<file path="src/rtl/granth_crc_engine.sv">
// Bit-serial CRC datapath: latches a CRC configuration, folds message bytes in one bit per clock,
// and streams the finalised (reflected / XORed) result out one byte per cycle, LSB byte first.
module granth_crc_engine #(
  parameter int BITWIDTH = 64,
  parameter int CNTW     = 3
) (
  input  logic                clk,
  input  logic                rst,
  input  logic [BITWIDTH-1:0] cfg_poly,
  input  logic [BITWIDTH-1:0] cfg_init,
  input  logic [BITWIDTH-1:0] cfg_xor,
  input  logic [5:0]          cfg_width,
  input  logic                cfg_reflect_in,
  input  logic                cfg_reflect_out,
  input  logic                init_req,
  input  logic                msg_valid,
  input  logic [7:0]          msg_byte,
  output logic                msg_ready,
  input  logic                final_req,
  output logic                out_valid,
  output logic [7:0]          out_byte,
  output logic                busy
);

  localparam int WBITS = $clog2(BITWIDTH + 1);
  localparam int IW    = $clog2(BITWIDTH);

  typedef enum logic [1:0] {IDLE, SHIFT, OUTPUT} state_t;

  state_t              state_reg;
  logic [BITWIDTH-1:0] acc_reg, poly_reg, init_reg, xor_reg, res_reg;
  logic [5:0]          width_reg;
  logic                rin_reg, rout_reg;
  logic [7:0]          sh_reg;
  logic [CNTW-1:0]     cnt_reg;
  logic [WBITS-1:0]    idx_reg;

  // Effective widths: an encoded width of 0 means the full bus width.
  logic [WBITS-1:0]    w_lat, w_cfg, rev_sh, n_bytes;
  logic [IW-1:0]       top_idx;
  logic [BITWIDTH-1:0] mask_lat, mask_cfg, acc_rev_full, acc_rev;
  logic [BITWIDTH-1:0] acc_shift_next, res_next, res_shift;
  logic [7:0]          msg_rev;
  logic                fb;

  assign w_lat   = (width_reg == 6'd0) ? WBITS'(BITWIDTH) : WBITS'(width_reg);
  assign w_cfg   = (cfg_width == 6'd0) ? WBITS'(BITWIDTH) : WBITS'(cfg_width);
  assign rev_sh  = WBITS'(BITWIDTH) - w_lat;
  assign n_bytes = (w_lat + WBITS'(7)) >> 3;
  assign top_idx = IW'(w_lat - WBITS'(1));

  genvar gi;
  generate
    for (gi = 0; gi < BITWIDTH; gi++) begin : g_bits
      assign mask_lat[gi]     = (WBITS'(gi) < w_lat);
      assign mask_cfg[gi]     = (WBITS'(gi) < w_cfg);
      assign acc_rev_full[gi] = acc_reg[BITWIDTH-1-gi];
    end
    for (gi = 0; gi < 8; gi++) begin : g_byte_rev
      assign msg_rev[gi] = msg_byte[7-gi];
    end
  endgenerate

  // Reversing the whole bus then shifting down by (BITWIDTH-W) reverses bits [W-1:0] only.
  assign acc_rev        = acc_rev_full >> rev_sh;
  assign fb             = acc_reg[top_idx] ^ sh_reg[7];
  assign acc_shift_next = ((acc_reg << 1) ^ (fb ? poly_reg : '0)) & mask_lat;
  assign res_next       = ((rout_reg ? acc_rev : acc_reg) ^ xor_reg) & mask_lat;
  assign res_shift      = res_reg >> {idx_reg, 3'b000};

  assign msg_ready = (state_reg == IDLE) & ~init_req & ~final_req;
  assign busy      = (state_reg != IDLE);

  always_ff @(posedge clk or posedge rst) begin
    if (rst) begin
      state_reg <= IDLE;
      acc_reg   <= '0;
      poly_reg  <= '0;
      init_reg  <= '0;
      xor_reg   <= '0;
      res_reg   <= '0;
      width_reg <= 6'd32;
      rin_reg   <= 1'b0;
      rout_reg  <= 1'b0;
      sh_reg    <= '0;
      cnt_reg   <= '0;
      idx_reg   <= '0;
      out_valid <= 1'b0;
      out_byte  <= '0;
    end else begin
      case (state_reg)
        IDLE: begin
          if (init_req) begin
            poly_reg  <= cfg_poly;
            init_reg  <= cfg_init;
            xor_reg   <= cfg_xor;
            width_reg <= cfg_width;
            rin_reg   <= cfg_reflect_in;
            rout_reg  <= cfg_reflect_out;
            acc_reg   <= cfg_init & mask_cfg;
          end else if (final_req) begin
            res_reg   <= res_next;
            out_valid <= 1'b1;
            out_byte  <= res_next[7:0];
            idx_reg   <= WBITS'(1);
            state_reg <= OUTPUT;
          end else if (msg_valid) begin
            sh_reg    <= rin_reg ? msg_rev : msg_byte;
            cnt_reg   <= '0;
            state_reg <= SHIFT;
          end
        end
        SHIFT: begin
          acc_reg <= acc_shift_next;
          sh_reg  <= {sh_reg[6:0], 1'b0};
          cnt_reg <= cnt_reg + 1'b1;
          if (&cnt_reg) state_reg <= IDLE;
        end
        OUTPUT: begin
          if (idx_reg == n_bytes) begin
            out_valid <= 1'b0;
            out_byte  <= '0;
            state_reg <= IDLE;
          end else begin
            out_byte <= res_shift[7:0];
            idx_reg  <= idx_reg + 1'b1;
          end
        end
        default: state_reg <= IDLE;
      endcase
    end
  end

endmodule

</file>
<file path="config.mk">
export PLATFORM = ihp-sg13g2
export DESIGN_NAME = granth_crc_engine
export DESIGN_NICKNAME = d
export VERILOG_FILES = /design/src/rtl/granth_crc_engine.sv
export SDC_FILE = /design/constraint.sdc
export NUM_CORES = 1
export LEC_CHECK = 0
export ABC_AREA = 1
export ABC_CLOCK_PERIOD_IN_PS = 14800
export BUFFER_PORTS_ARGS = -buffer_cell sg13g2_buf_4
export CORE_MARGIN = 17
export CORE_UTILIZATION = 40
export DETAILED_ROUTE_END_ITERATION = 8
export GPL_ROUTABILITY_DRIVEN = 0
export SLEW_MARGIN = 20
export SYNTH_ARGS = -nofsm -noshare
export SYNTH_HDL_FRONTEND = slang
export SYNTH_SLANG_ARGS = --single-unit
</file>
<file path="constraint.sdc">
create_clock -name clk -period 14.8 [get_ports clk]
set_input_delay 1.48 -clock clk [delete_from_list [all_inputs] [get_ports clk]]
set_output_delay 1.48 -clock clk [all_outputs]
set_load 0.1 [all_outputs]
</file>
# Yosys cells after proc, flatten, opt, wreduce, memory -nomap -nowiden
# Index checks and enable logic that the tools add are counted.
[totals] ff_bits=293 inputBits=213 output_inout_bits=11 elab_cells=221
[classes] addsub=5 order_cmp=129 n_eq_ne=12 n_shift=2 muxes=35 bitwise_logic=10 reduce_logical=15
[ops] op="$lt 6x7->1 const A" n=64
[ops] op="$lt 5x7->1 const A" n=32
[ops] op="$and 64x64->64" n=3
[ops] op="$mux 64" n=3
[ops] op="$pmux 64 s2" n=1
[ops] op="$xor 64x64->64" n=2
[ops] op="$lt 4x7->1 const A" n=16
[ops] op="$shr 64x10->8" n=1
[ops] op="$shr 64x7->64" n=1
[ops] op="$lt 3x7->1 const A" n=8
[ops] op="$mux 8" n=7
[ops] op="$mux 7" n=5
[ops] op="$pmux 8 s2" n=2
[ops] op="$lt 1x7->1 const A" n=4
[ops] op="$lt 2x7->1 const A" n=4
[ops] op="$ne 2x2->1 const B" n=8
[ops] op="$reduce_and 4->1" n=4
[ops] op="$pmux 7 s2" n=1
[ops] op="$logic_not 6->1" n=2
[ops] op="$mux 2" n=5
[ops] op="$mux 3" n=3
[ops] op="$reduce_and 3->1" n=3
[ops] op="$add 7x1->7 const B" n=1
[ops] op="$add 7x3->7 const B" n=1
[ops] op="other kinds (19)" n=27

# Longest topological paths before layout
# Gate-level depths: netlist of the first run.
[logic_depth] depth_word=10 depth_mapped=21

# Worst setup path after synthesis of the first run
# OpenSTA, ideal clock, no wires.
[synth_path] path_kind="input -> output" from="input final_req" to="output msg_ready" arrival_ns=2.230 slack_ns=11.090 cell_stages=3 path_buffers=0 cell_sequence="inv_1 nand2_1 nor2_1"
[synth_between] elab_chain_len=2
[synth_rtl] item="from (decl)" line_no="19" text="input logic final_req,"
[synth_rtl] item="$not 1->1" line_no="71" text="assign msg_ready = (state_reg == IDLE) & ~init_req & ~final_req;"
[synth_rtl] item="$and 1x1->1" line_no="71"
[synth_rtl] item="to (decl)" line_no="18" text="output logic msg_ready,"
# Every way passes these cells.

# Final worst setup path of the first run
[layout_path] from="register width_reg[0]" to="register acc_reg[30]"
[layout_between] elab_chain_len=10 word_cells_on_any_way=11 classes_between="add/sub (1); order compare (1); mux (5); bitwise (3); reduce/logical (1)"
[layout_rtl] item="from (decl)" line_no="32" text="logic [5:0] width_reg;"
[layout_rtl] item="from (signal assigned)" line_no="97" text="width_reg <= cfg_width;"
[layout_rtl] item="$logic_not 6->1" line_no="46" text="assign w_lat = (width_reg == 6'd0) ? WBITS'(BITWIDTH) : WBITS'(width_reg);"
[layout_rtl] item="$mux 7 (*)" line_no="46"
[layout_rtl] item="$sub 6x1->6" line_no="50" text="assign top_idx = IW'(w_lat - WBITS'(1));"
[layout_rtl] item="$bmux 1 s6" line_no="66" text="assign fb = acc_reg[top_idx] ^ sh_reg[7];"
[layout_rtl] item="$mux 1 (not written as such)" line_no="66"
[layout_rtl] item="$xor 1x1->1" line_no="66"
[layout_rtl] item="$mux 64" line_no="67" text="assign acc_shift_next = ((acc_reg << 1) ^ (fb ? poly_reg : '0)) & mask_lat;"
[layout_rtl] item="$xor 64x64->64" line_no="67"
[layout_rtl] item="$and 64x64->64 (*)" line_no="67"
[layout_rtl] item="$pmux 64 s2 (*)" line_no="91" text="case (state_reg)"
[layout_rtl] item="to (signal assigned)" line_no="100" text="acc_reg <= cfg_init & mask_cfg;"
[layout_rtl] item="to (signal assigned)" line_no="114" text="acc_reg <= acc_shift_next;"
[layout_rtl] item="to (decl)" line_no="31" text="logic [BITWIDTH-1:0] acc_reg, poly_reg, init_reg, xor_reg, res_reg;"
# Every way passes the cells marked *; elsewhere a longest branch is shown, timed or not. The select of a mux whose other input is x is not followed.
# A chain may end at the register's enable or synchronous reset.

==> results.py, run 1 <==
metrics = {
    "run_status": {
        "outcome": "completed",
    },
    "global_routing": {
        "metal2_usage_pct": 26.62,
        "track_usage_pct": 12.70,
        "overflow": 0,
        "grt_pass1_wl_um": 167100,
        "grt.metal3_usage_pct": 22.90,
        "top_usage_layer": "Metal2",
        "grt_pass1_vias": 21800,
        "grt_max_degree": 9,
        "grtUsagemetal4_pct": 1.361,
        "antenna_found_initial": 0,
    },
    "setup_path": {
        "r2r_setup_slack_ns": 11.18,
        "cp.arrival_ns": 3.77,
        "crit_path_start_kind": "flip-flop",
        "crit_required_ns": 14.95,
        "end_kind": "flip-flop",
        "crit_type": "reg2reg",
        "path_max_fanout": 8,
    },
    "run": {
        "maxCapViolations": 0,
    },
    "logic_synthesis": {
        "syn_nets": 3231,
        "yosys_register_bits": 293,
        "syn_area_mm2": 0.03826,
        "ys_seq_area_share_pct": 37.52,
        "synth_top_flop_cell": "dfrbpq_1",
        "syn_area_per_cell_um2": 12.68,
        "syn-instance-count": 3018,
        "ys_types": 32,
        "yosysWarnings": 1,
    },
    "detailed_routing": {
        "wl_um": 117800,
        "drc": 0,
        "vias_per_cell": 6.619,
        "wl_per_cell_um": 35.38,
        "detail-route-antenna-nets": 0,
        "wl_metal2_um": 48820,
        "wl_metal4_um": 9766,
        "dr.pass1.iters": 5,
        "vias": 22040,
        "dr_wl_metal3_um": 57780,
        "drtIter0Drc": 1818,
    },
    "timing": {
        "hold_ws_ns": 0.2913,
        "period_needed_ns": 3.621,
        "fin_skew_ns": 0.01507,
        "period_share_pct": 24.46,
        "relSlewSlack_pct": 74.04,
        "clock.fmax_ghz": 0.2762,
        "drv_fanout": 0,
        "slew_violations": 0,
        "setup_viol": 0,
        "finalHoldViolCount": 0,
        "tightest_slew_ns": 0.6510,
        "final.setup.tns_ns": 0,
        "rsz0062_at_grt": "false",
    },
    "finish": {
        "diodes": 0,
        "final_util_pct": 45.80,
        "fillers": 5911,
        "area_growth_pct": 13.12,
        "drive_gt1_share_pct": 9.192,
        "final_area_mm2": 0.04328,
        "nets": 3540,
    },
    "placed_design": {
        "place_area_mm2": 0.04103,
        "port_buffers": 223,
        "dp_hpwl_um": 100000,
    },
    "clock_tree": {
        "clockRootBuffer": "buf_16",
        "numCtsBuffers": 46,
        "cts_num_sinks": 293,
        "cts_setup_buffers": 0,
        "clock_path_buffers": 3,
        "clock_latency_ns": 0.29,
        "hold_buffers": 0,
        "cts.reportedPaths.clkPinSlew_ns": 0.03,
        "cts_tree": "done",
        "ctsHtreeMaxLevel": 3,
        "cts_resized": 0,
    },
    "floorplan": {
        "ios": 224,
        "die-area_mm2": 0.1178,
        "nWellTaps": 0,
        "core_mm2": 0.09450,
        "std_cell_rows": 81,
        "initial_utilization_pct": 40.49,
        "die_h_um": 343.3,
        "die_w_um": 343.3,
    },
    "min_path": {
        "min_path_type": "reg2reg",
    },
}
==> synthesized netlist by cell type, types with 34 or more instances <==
cell / n / area share (%)
nand2_1: 635 / 12
nand3_1: 327 / 7.8
inv_1: 233 / 3.3
buf_2: 48 / 1.1
nand2b_1: 68 / 1.6
buf_1: 156 / 3.0
nor3_1: 37 / 0.88
a22oi_1: 34 / 0.96
nor2_1: 290 / 5.5
dfrbpq_1: 293 / 38
o21ai_1: 319 / 7.6
a21oi_1: 270 / 6.4
mux2_1: 111 / 5.3
==> layer usage <==
metal	share of wire, %	up-vias
Metal1	-	10740
Metal2	41	10130
Metal3	49	1070
Metal4	8.3	97
Metal5	1.2	-
==> placed cells by master (no fill, tap or decap), types with 7 or more instances in the layout <==
cell type / instances
nor2_2: 8
xnor2_1: 33
buf_16: 49
a21oi_1: 270
and2_1: 23
inv_2: 11
a21o_1: 15
nor3_1: 37
mux2_1: 111
nor2_1: 290
buf_4: 223
xor2_1: 7
a22oi_1: 34
inv_1: 233
o21ai_1: 319
dfrbpq_1: 293
nand2b_1: 68
nand3b_1: 9
buf_1: 295
nand2_1: 635
nand3_1: 327
nor2b_1: 13
==> worst max-delay path: stages (launching register included) <==
cell,delay [ns]
dfrbpq_1,0.18
buf_1,0.16
xor2_1,0.34
buf_1,0.23
buf_1,0.18
buf_1,0.18
buf_1,0.19
nand2_1,0.10
nand3_1,0.08
nand3_1,0.12
nand3_1,0.13
nand2_1,0.09
nand2_2,0.05
nand3_1,0.09
nand2_2,0.11
buf_1,0.15
buf_1,0.18
buf_1,0.16
buf_1,0.17
buf_1,0.16
buf_1,0.18
nand2_1,0.08
nand2_1,0.04
nand3_1,0.07
a21oi_1,0.07
==> logic make-up (layout without fill, tap and decap cells) <==
| kind of cell | Yosys count | after routing | synth area share (%) |
|---|---|---|---|
| and+or+nand+nor | 1427 | 1427 | 29.67 |
| AOI/OAI and AO/OA | 641 | 641 | 15.54 |
| DFF | 293 | 293 | 37.52 |
| xor gates and xnor gates | 40 | 40 | 1.518 |
| muxes | 111 | 111 | 5.264 |
| buffers and inverters | 506 | 817 | 10.49 |
==> final timing paths <==
kind | startpoint | endpoint | depth (start not counted)
max in group asynchronous | rst | xor_reg[17] | 8
min in group asynchronous | rst | sh_reg[4] | 2
setup reg to reg | width_reg[0] | acc_reg[30] | 24
hold reg to reg | cnt_reg[1] | cnt_reg[1] | 2
setup / recovery | width_reg[0] | acc_reg[30] | 24
hold / removal | cnt_reg[1] | cnt_reg[1] | 2
==> stage by stage <==
stage / setup slack, ns / instances
after floorplan: 8.170 / 3018
after global placement: 11.14 / 3279
after detailed placement: 11.11 / 3279
after CTS: 11.23 / 3329
after global routing: 10.85 / 3329
final: 11.18 / 3329
==> area by class of cell <==
cell class	instances	area, um^2	share of cell area, %
clock buffer	50	2246	5.190
inverter	249	1410	3.257
multi-input combinational	2219	19890	45.96
sequential	293	14350	33.16
timing repair buffer	518	5378	12.43
Power of run 1 is left out: the tool's default activity adds up to more than one toggle a clock period on the data nets, which glitch-free logic cannot reach.
==> run 2, diff against run 1 <==
--- a/config.mk
+++ b/config.mk
@@ -5,8 +5,8 @@
 export SDC_FILE = /design/constraint.sdc
 export NUM_CORES = 1
 export LEC_CHECK = 0
-export ABC_AREA = 1
-export ABC_CLOCK_PERIOD_IN_PS = 14800
+export ABC_AREA = 0
+export ABC_CLOCK_PERIOD_IN_PS = 3500
 export BUFFER_PORTS_ARGS = -buffer_cell sg13g2_buf_4
 export CORE_MARGIN = 17
 export CORE_UTILIZATION = 40
==> constraint.sdc (replaced) <==
create_clock -name clk -period 3.5 [get_ports clk]
set_input_delay 0.35 -clock clk [delete_from_list [all_inputs] [get_ports clk]]
set_output_delay 0.35 -clock clk [all_outputs]
set_load 0.1 [all_outputs]
==> run 2 against run 1 <==
Compared with the run above:
- sequential cell count unchanged
- fmax up 22%
- clock skew shrank 0.0063 ns
- routed wire length down 9.5%
==> results.py, run 2 <==
metrics = {
    "run_status": {
        "outcome": "completed",
    },
    "clock_tree": {
        "cts_resized": 0,
        "cts_setup_buffers": 0,
        "hold_buffers": 0,
        "cts_tree": "done",
        "ctsHtreeMaxLevel": 3,
        "cts_num_sinks": 293,
        "clock_path_buffers": 3,
        "clock_latency_ns": 0.27,
        "numCtsBuffers": 46,
        "clockRootBuffer": "buf_16",
        "cts.reportedPaths.clkPinSlew_ns": 0.02,
    },
    "setup_path": {
        "cp.arrival_ns": 3.12,
        "cpLargestDelayFamily": "buffers and inverters",
        "worstReg2RegEnd": "acc_reg[4]",
        "crit_required_ns": 3.64,
        "path_max_fanout": 8,
        "crit_path_start_kind": "flip-flop",
        "crit_chain": "buf_1, buf_1, buf_1, mux4_1, mux2_1, mux4_1, mux2_2, xor2_1, buf_1, nand2_2, xor2_1, o21ai_1",
        "path_buf_inv": 4,
        "critPathSlowestCell": "xor2_1",
        "reg2regPathDepth": 12,
        "worstReg2RegStart": "width_reg[0]",
        "slowest_delay_ns": 0.48,
        "cp_common_cell": "buf_1",
        "crit_type": "reg2reg",
        "r2r_setup_slack_ns": 0.53,
        "crit_end": "acc_reg[4]",
        "end_kind": "flip-flop",
        "crit_cells": 12,
        "startpoint": "width_reg[0]",
    },
    "finish": {
        "area_growth_pct": 12.32,
        "drive_gt1_share_pct": 15.23,
        "diodes": 0,
        "fin_cells": 2363,
        "final_cell_mix": "dfrbpq_1 (293), buf_1 (240), mux2_1 (229), buf_4 (226), o21ai_1 (202)",
        "fillers": 5332,
        "layout_commonest_cell": "dfrbpq_1",
        "nets": 2574,
    },
    "detailed_routing": {
        "detail-route-antenna-nets": 0,
        "drtIter0Drc": 1505,
        "wl_per_cell_um": 45.13,
        "vias": 17860,
        "wl_metal4_um": 9340,
        "drc": 0,
        "vias_per_cell": 7.559,
        "wl_um": 106600,
        "dr_wl_metal3_um": 49520,
        "wl_metal2_um": 47580,
        "dr.pass1.iters": 5,
        "route.top_layer_used": "Metal5",
    },
    "timing": {
        "period_share_pct": 84.94,
        "final.setup.tns_ns": 0,
        "hold_ws_ns": 0.2658,
        "relSlewSlack_pct": 69.86,
        "period_needed_ns": 2.973,
        "fin_skew_ns": 0.008743,
        "drv_fanout": 0,
        "rsz0062_at_grt": "false",
        "slew_violations": 0,
        "clock.fmax_ghz": 0.3364,
        "finalHoldViolCount": 0,
        "setup_viol": 0,
        "tightest_slew_ns": 0.7556,
    },
    "min_path": {
        "min_path_type": "in2reg",
    },
    "global_routing": {
        "antenna_found_initial": 0,
        "grt_pass1_vias": 17900,
        "track_usage_pct": 11.66,
        "grt_max_degree": 9,
        "grt_pass1_wl_um": 150600,
        "overflow": 0,
    },
    "logic_synthesis": {
        "synthTopCellsByCount": "dfrbpq_1 (293), mux2_1 (229), o21ai_1 (202)",
        "syn_area_per_cell_um2": 17.82,
        "syn_nets": 2317,
        "yosys_register_bits": 293,
        "syn-instance-count": 2104,
        "synth_top_area_cell": "dfrbpq_1",
        "synth_top_area_share_pct": 38.29,
        "synth.area.top_cells": "dfrbpq_1 (38%), mux4_1 (13%), mux2_1 (11%), o21ai_1 (4.9%), buf_1 (3.7%)",
        "syn_area_mm2": 0.03749,
        "ys_types": 37,
        "yosysWarnings": 1,
        "ys_seq_area_share_pct": 38.29,
        "synth_top_flop_cell": "dfrbpq_1",
        "synth.most_common_cell": "dfrbpq_1",
    },
    "floorplan": {
        "die_w_um": 340.2,
        "initial_utilization_pct": 40.55,
        "std_cell_rows": 80,
        "nWellTaps": 0,
        "core_mm2": 0.09246,
        "die-area_mm2": 0.1157,
        "die_h_um": 340.2,
        "ios": 224,
    },
    "placed_design": {
        "port_buffers": 223,
        "dp_hpwl_um": 89380,
        "dp_cells": 2313,
    },
    "run": {
        "maxCapViolations": 0,
    },
}
## run 2: cell types whose count changed in the layout (fill, tap and decap cells not counted), sizes merged, moves of 119 or more
cell and delta:
nand3 -271, nand2 -455, nor2 -204, inv -162, a21oi -148, mux2 +119, mux4 +124
## run 2: routing by layer
layer / vias to the layer above / track usage [%]
Metal1: 8312 / -
Metal5: - / 0
Metal3: 989 / 19.49
Metal2: 8534 / 25.83
Metal4: 27 / 2.120
## run 2: per-stage QoR
step                utilization [%]  area [um^2]  worst slack, ns
floorplan                         -        37500           0.4447
global placement              43.12        39870           0.6735
detailed placement            43.12        39870           0.5832
CTS                           45.55        42110           0.5701
global route                  45.55        42110           0.3995
finish                        45.55        42110           0.5271
## run 2: cell type report
class	count	area, um^2	share of cell area [%]
Timing Repair Buffer	479	5184	12.31
Inverter	87	479.0	1.137
Multi-Input combinational cell	1454	19850	47.13
Sequential cell	293	14350	34.08
Clock buffer	50	2246	5.334
## run 2: worst min path at each step
stage / start / end / slack (ns) / depth (start not counted)
finish: cfg_poly[38] / poly_reg[38] / 0.27 / 2
floorplan: res_reg[12] / res_reg[12] / 0.26 / 2
detailed placement: sh_reg[3] / sh_reg[4] / 0.28 / 2
CTS: cfg_poly[38] / poly_reg[38] / 0.21 / 2
global placement: sh_reg[3] / sh_reg[4] / 0.27 / 2
global route: cfg_poly[36] / poly_reg[36] / 0.23 / 2
## run 2: cell families after synthesis
logic type / count (synthesis) / synth area share [%]
and+or+nand+nor: 495 / 11.61
AOI/OAI and AO/OA: 465 / 12.17
buffers and inverters: 357 / 8.779
muxes: 354 / 23.74
DFF: 293 / 38.29
xor gates and xnor gates: 140 / 5.420
## run 2: worst register-to-register path: stages, from the launching register on
cell,delay (ns)
dfrbpq_1,0.23
buf_1,0.21
buf_1,0.25
buf_1,0.24
mux4_1,0.22
mux2_1,0.17
mux4_1,0.23
mux2_2,0.16
xor2_1,0.48
buf_1,0.34
nand2_2,0.10
xor2_1,0.11
o21ai_1,0.09
Power of run 2 is left out for the same reason.
==> run 3, diff against run 2 <==
--- a/config.mk
+++ b/config.mk
@@ -6,7 +6,7 @@
 export NUM_CORES = 1
 export LEC_CHECK = 0
 export ABC_AREA = 0
-export ABC_CLOCK_PERIOD_IN_PS = 3500
+export ABC_CLOCK_PERIOD_IN_PS = 3000
 export BUFFER_PORTS_ARGS = -buffer_cell sg13g2_buf_4
 export CORE_MARGIN = 17
 export CORE_UTILIZATION = 40
==> constraint.sdc (replaced) <==
create_clock -name clk -period 3 [get_ports clk]
set_input_delay 0.3 -clock clk [delete_from_list [all_inputs] [get_ports clk]]
set_output_delay 0.3 -clock clk [all_outputs]
set_load 0.1 [all_outputs]
==> run 3 against run 2 <==
Compared with the run above:
- critical path depth fell by 1
- sequential cell count unchanged
- fmax up 7.0%
- non-clock buffer count increased by 13
- register-to-register slack got worse by 0.31 ns
- global-route usage increased by 0.13 points
- setup slack worse by 0.31 ns
- utilization is 0.090 points higher
- critical path type unchanged
- largest cell class unchanged
- highest routed layer unchanged
==> results.py, run 3 (synthesis results as in run 2) <==
metrics = {
    "clock_tree": {
        "clock_path_buffers": 3,
        "cts_resized": 0,
        "clockRootBuffer": "buf_16",
        "numCtsBuffers": 46,
        "cts_setup_buffers": 0,
        "ctsHtreeMaxLevel": 3,
        "hold_buffers": 0,
        "cts.reportedPaths.clkPinSlew_ns": 0.03,
        "cts_tree": "done",
        "cts_num_sinks": 293,
        "clock_latency_ns": 0.28,
    },
    "placed_design": {
        "dp_cells": 2326,
        "port_buffers": 223,
        "dp_hpwl_um": 90390,
        "place_area_mm2": 0.03995,
    },
    "run": {
        "maxCapViolations": 0,
    },
    "timing": {
        "drv_fanout": 0,
        "period_share_pct": 92.63,
        "period_needed_ns": 2.779,
        "finalHoldViolCount": 0,
        "rsz0062_at_grt": "false",
        "relSlewSlack_pct": 73.11,
        "clock.fmax_ghz": 0.3598,
        "setup_viol": 0,
        "final.setup.tns_ns": 0,
        "fin_skew_ns": 0.008618,
        "slew_violations": 0,
        "tightest_slew_ns": 0.6741,
    },
    "global_routing": {
        "track_usage_pct": 11.79,
        "grt_max_degree": 9,
        "grt_pass1_wl_um": 151600,
        "overflow": 0,
        "antenna_found_initial": 0,
        "grt_pass1_vias": 18200,
    },
    "finish": {
        "diodes": 0,
        "layout_commonest_cell": "dfrbpq_1",
        "drive_gt1_share_pct": 15.19,
        "final_cell_mix": "dfrbpq_1 (293), buf_1 (252), mux2_1 (229), buf_4 (223), o21ai_1 (202)",
        "fin_cells": 2376,
        "final_area_mm2": 0.04220,
        "nets": 2587,
        "area_growth_pct": 12.54,
    },
    "floorplan": {
        "die_w_um": 340.2,
        "std_cell_rows": 80,
        "core_mm2": 0.09246,
        "die-area_mm2": 0.1157,
        "nWellTaps": 0,
        "die_h_um": 340.2,
        "ios": 224,
        "initial_utilization_pct": 40.55,
    },
    "detailed_routing": {
        "vias": 17890,
        "drc": 0,
        "wl_um": 107900,
        "vias_per_cell": 7.527,
        "wl_per_cell_um": 45.39,
        "dr.pass1.iters": 5,
        "drtIter0Drc": 1670,
        "detail-route-antenna-nets": 0,
    },
    "setup_path": {
        "path_max_fanout": 8,
        "crit_path_start_kind": "flip-flop",
        "crit_required_ns": 3.15,
        "crit_type": "reg2reg",
        "end_kind": "flip-flop",
        "cp.arrival_ns": 2.93,
    },
    "run_status": {
        "outcome": "completed",
    },
    "min_path": {
        "min_path_type": "in2reg",
    },
}
==> run 3: cell types whose count changed in the layout (fill, tap and decap cells not counted) <==
cell	delta
buf_2	+4
buf_4	-3
buf_1	+12
inv_4	+1
inv_2	-1
==> run 3: path summary, 6_finish.rpt <==
path / start / end / slack (ns) / depth (start not counted)
max: width_reg[1] / out_byte[3] / 0.22 / 11
min: cfg_poly[49] / poly_reg[49] / 0.21 / 2
max reg2reg: width_reg[1] / out_byte[3] / 0.22 / 11
min reg2reg: sh_reg[5] / sh_reg[6] / 0.28 / 2
max in group asynchronous: rst / acc_reg[17] / 1.76 / 6
min in group asynchronous: rst / poly_reg[29] / 0.42 / 3
==> run 3: critical path: stages (launching register included) <==
cell      delay (ns)
dfrbpq_1        0.23
buf_1           0.17
buf_1           0.29
buf_1           0.35
mux4_1          0.30
mux2_1          0.15
a22oi_1         0.08
a221oi_1        0.34
mux4_1          0.30
xor2_1          0.08
a21oi_1         0.26
nand2_1         0.10
==> run 3: routing by layer <==
metal	global-route usage (%)	vias up	wire, um
Metal5	0.1613	-	848
Metal4	1.676	66	8708
Metal3	19.68	904	49670
Metal2	26.42	8574	48620
Metal1	-	8341	-
==> run 3: area by class of cell <==
cell class / instances / area [um^2]
clock buffer: 50 / 2246
inverter: 87 / 482.6
sequential: 293 / 14350
multi-input combinational: 1454 / 19850
fill: 5339 / 50270
timing repair buffer: 492 / 5264
==> run 3: through the flow <==
stage	hold WS, ns	utilization (%)	setup WS, ns
2_1_floorplan	0.2620	-	1.097
3_3_place_gp	0.2707	43.21	0.3840
3_5_place_dp	0.2776	43.21	0.3041
4_1_cts	0.1511	45.64	0.3111
5_1_grt	0.1609	45.64	0.1390
6_report	0.2128	45.64	0.2210
Power of run 3 is left out for the same reason.
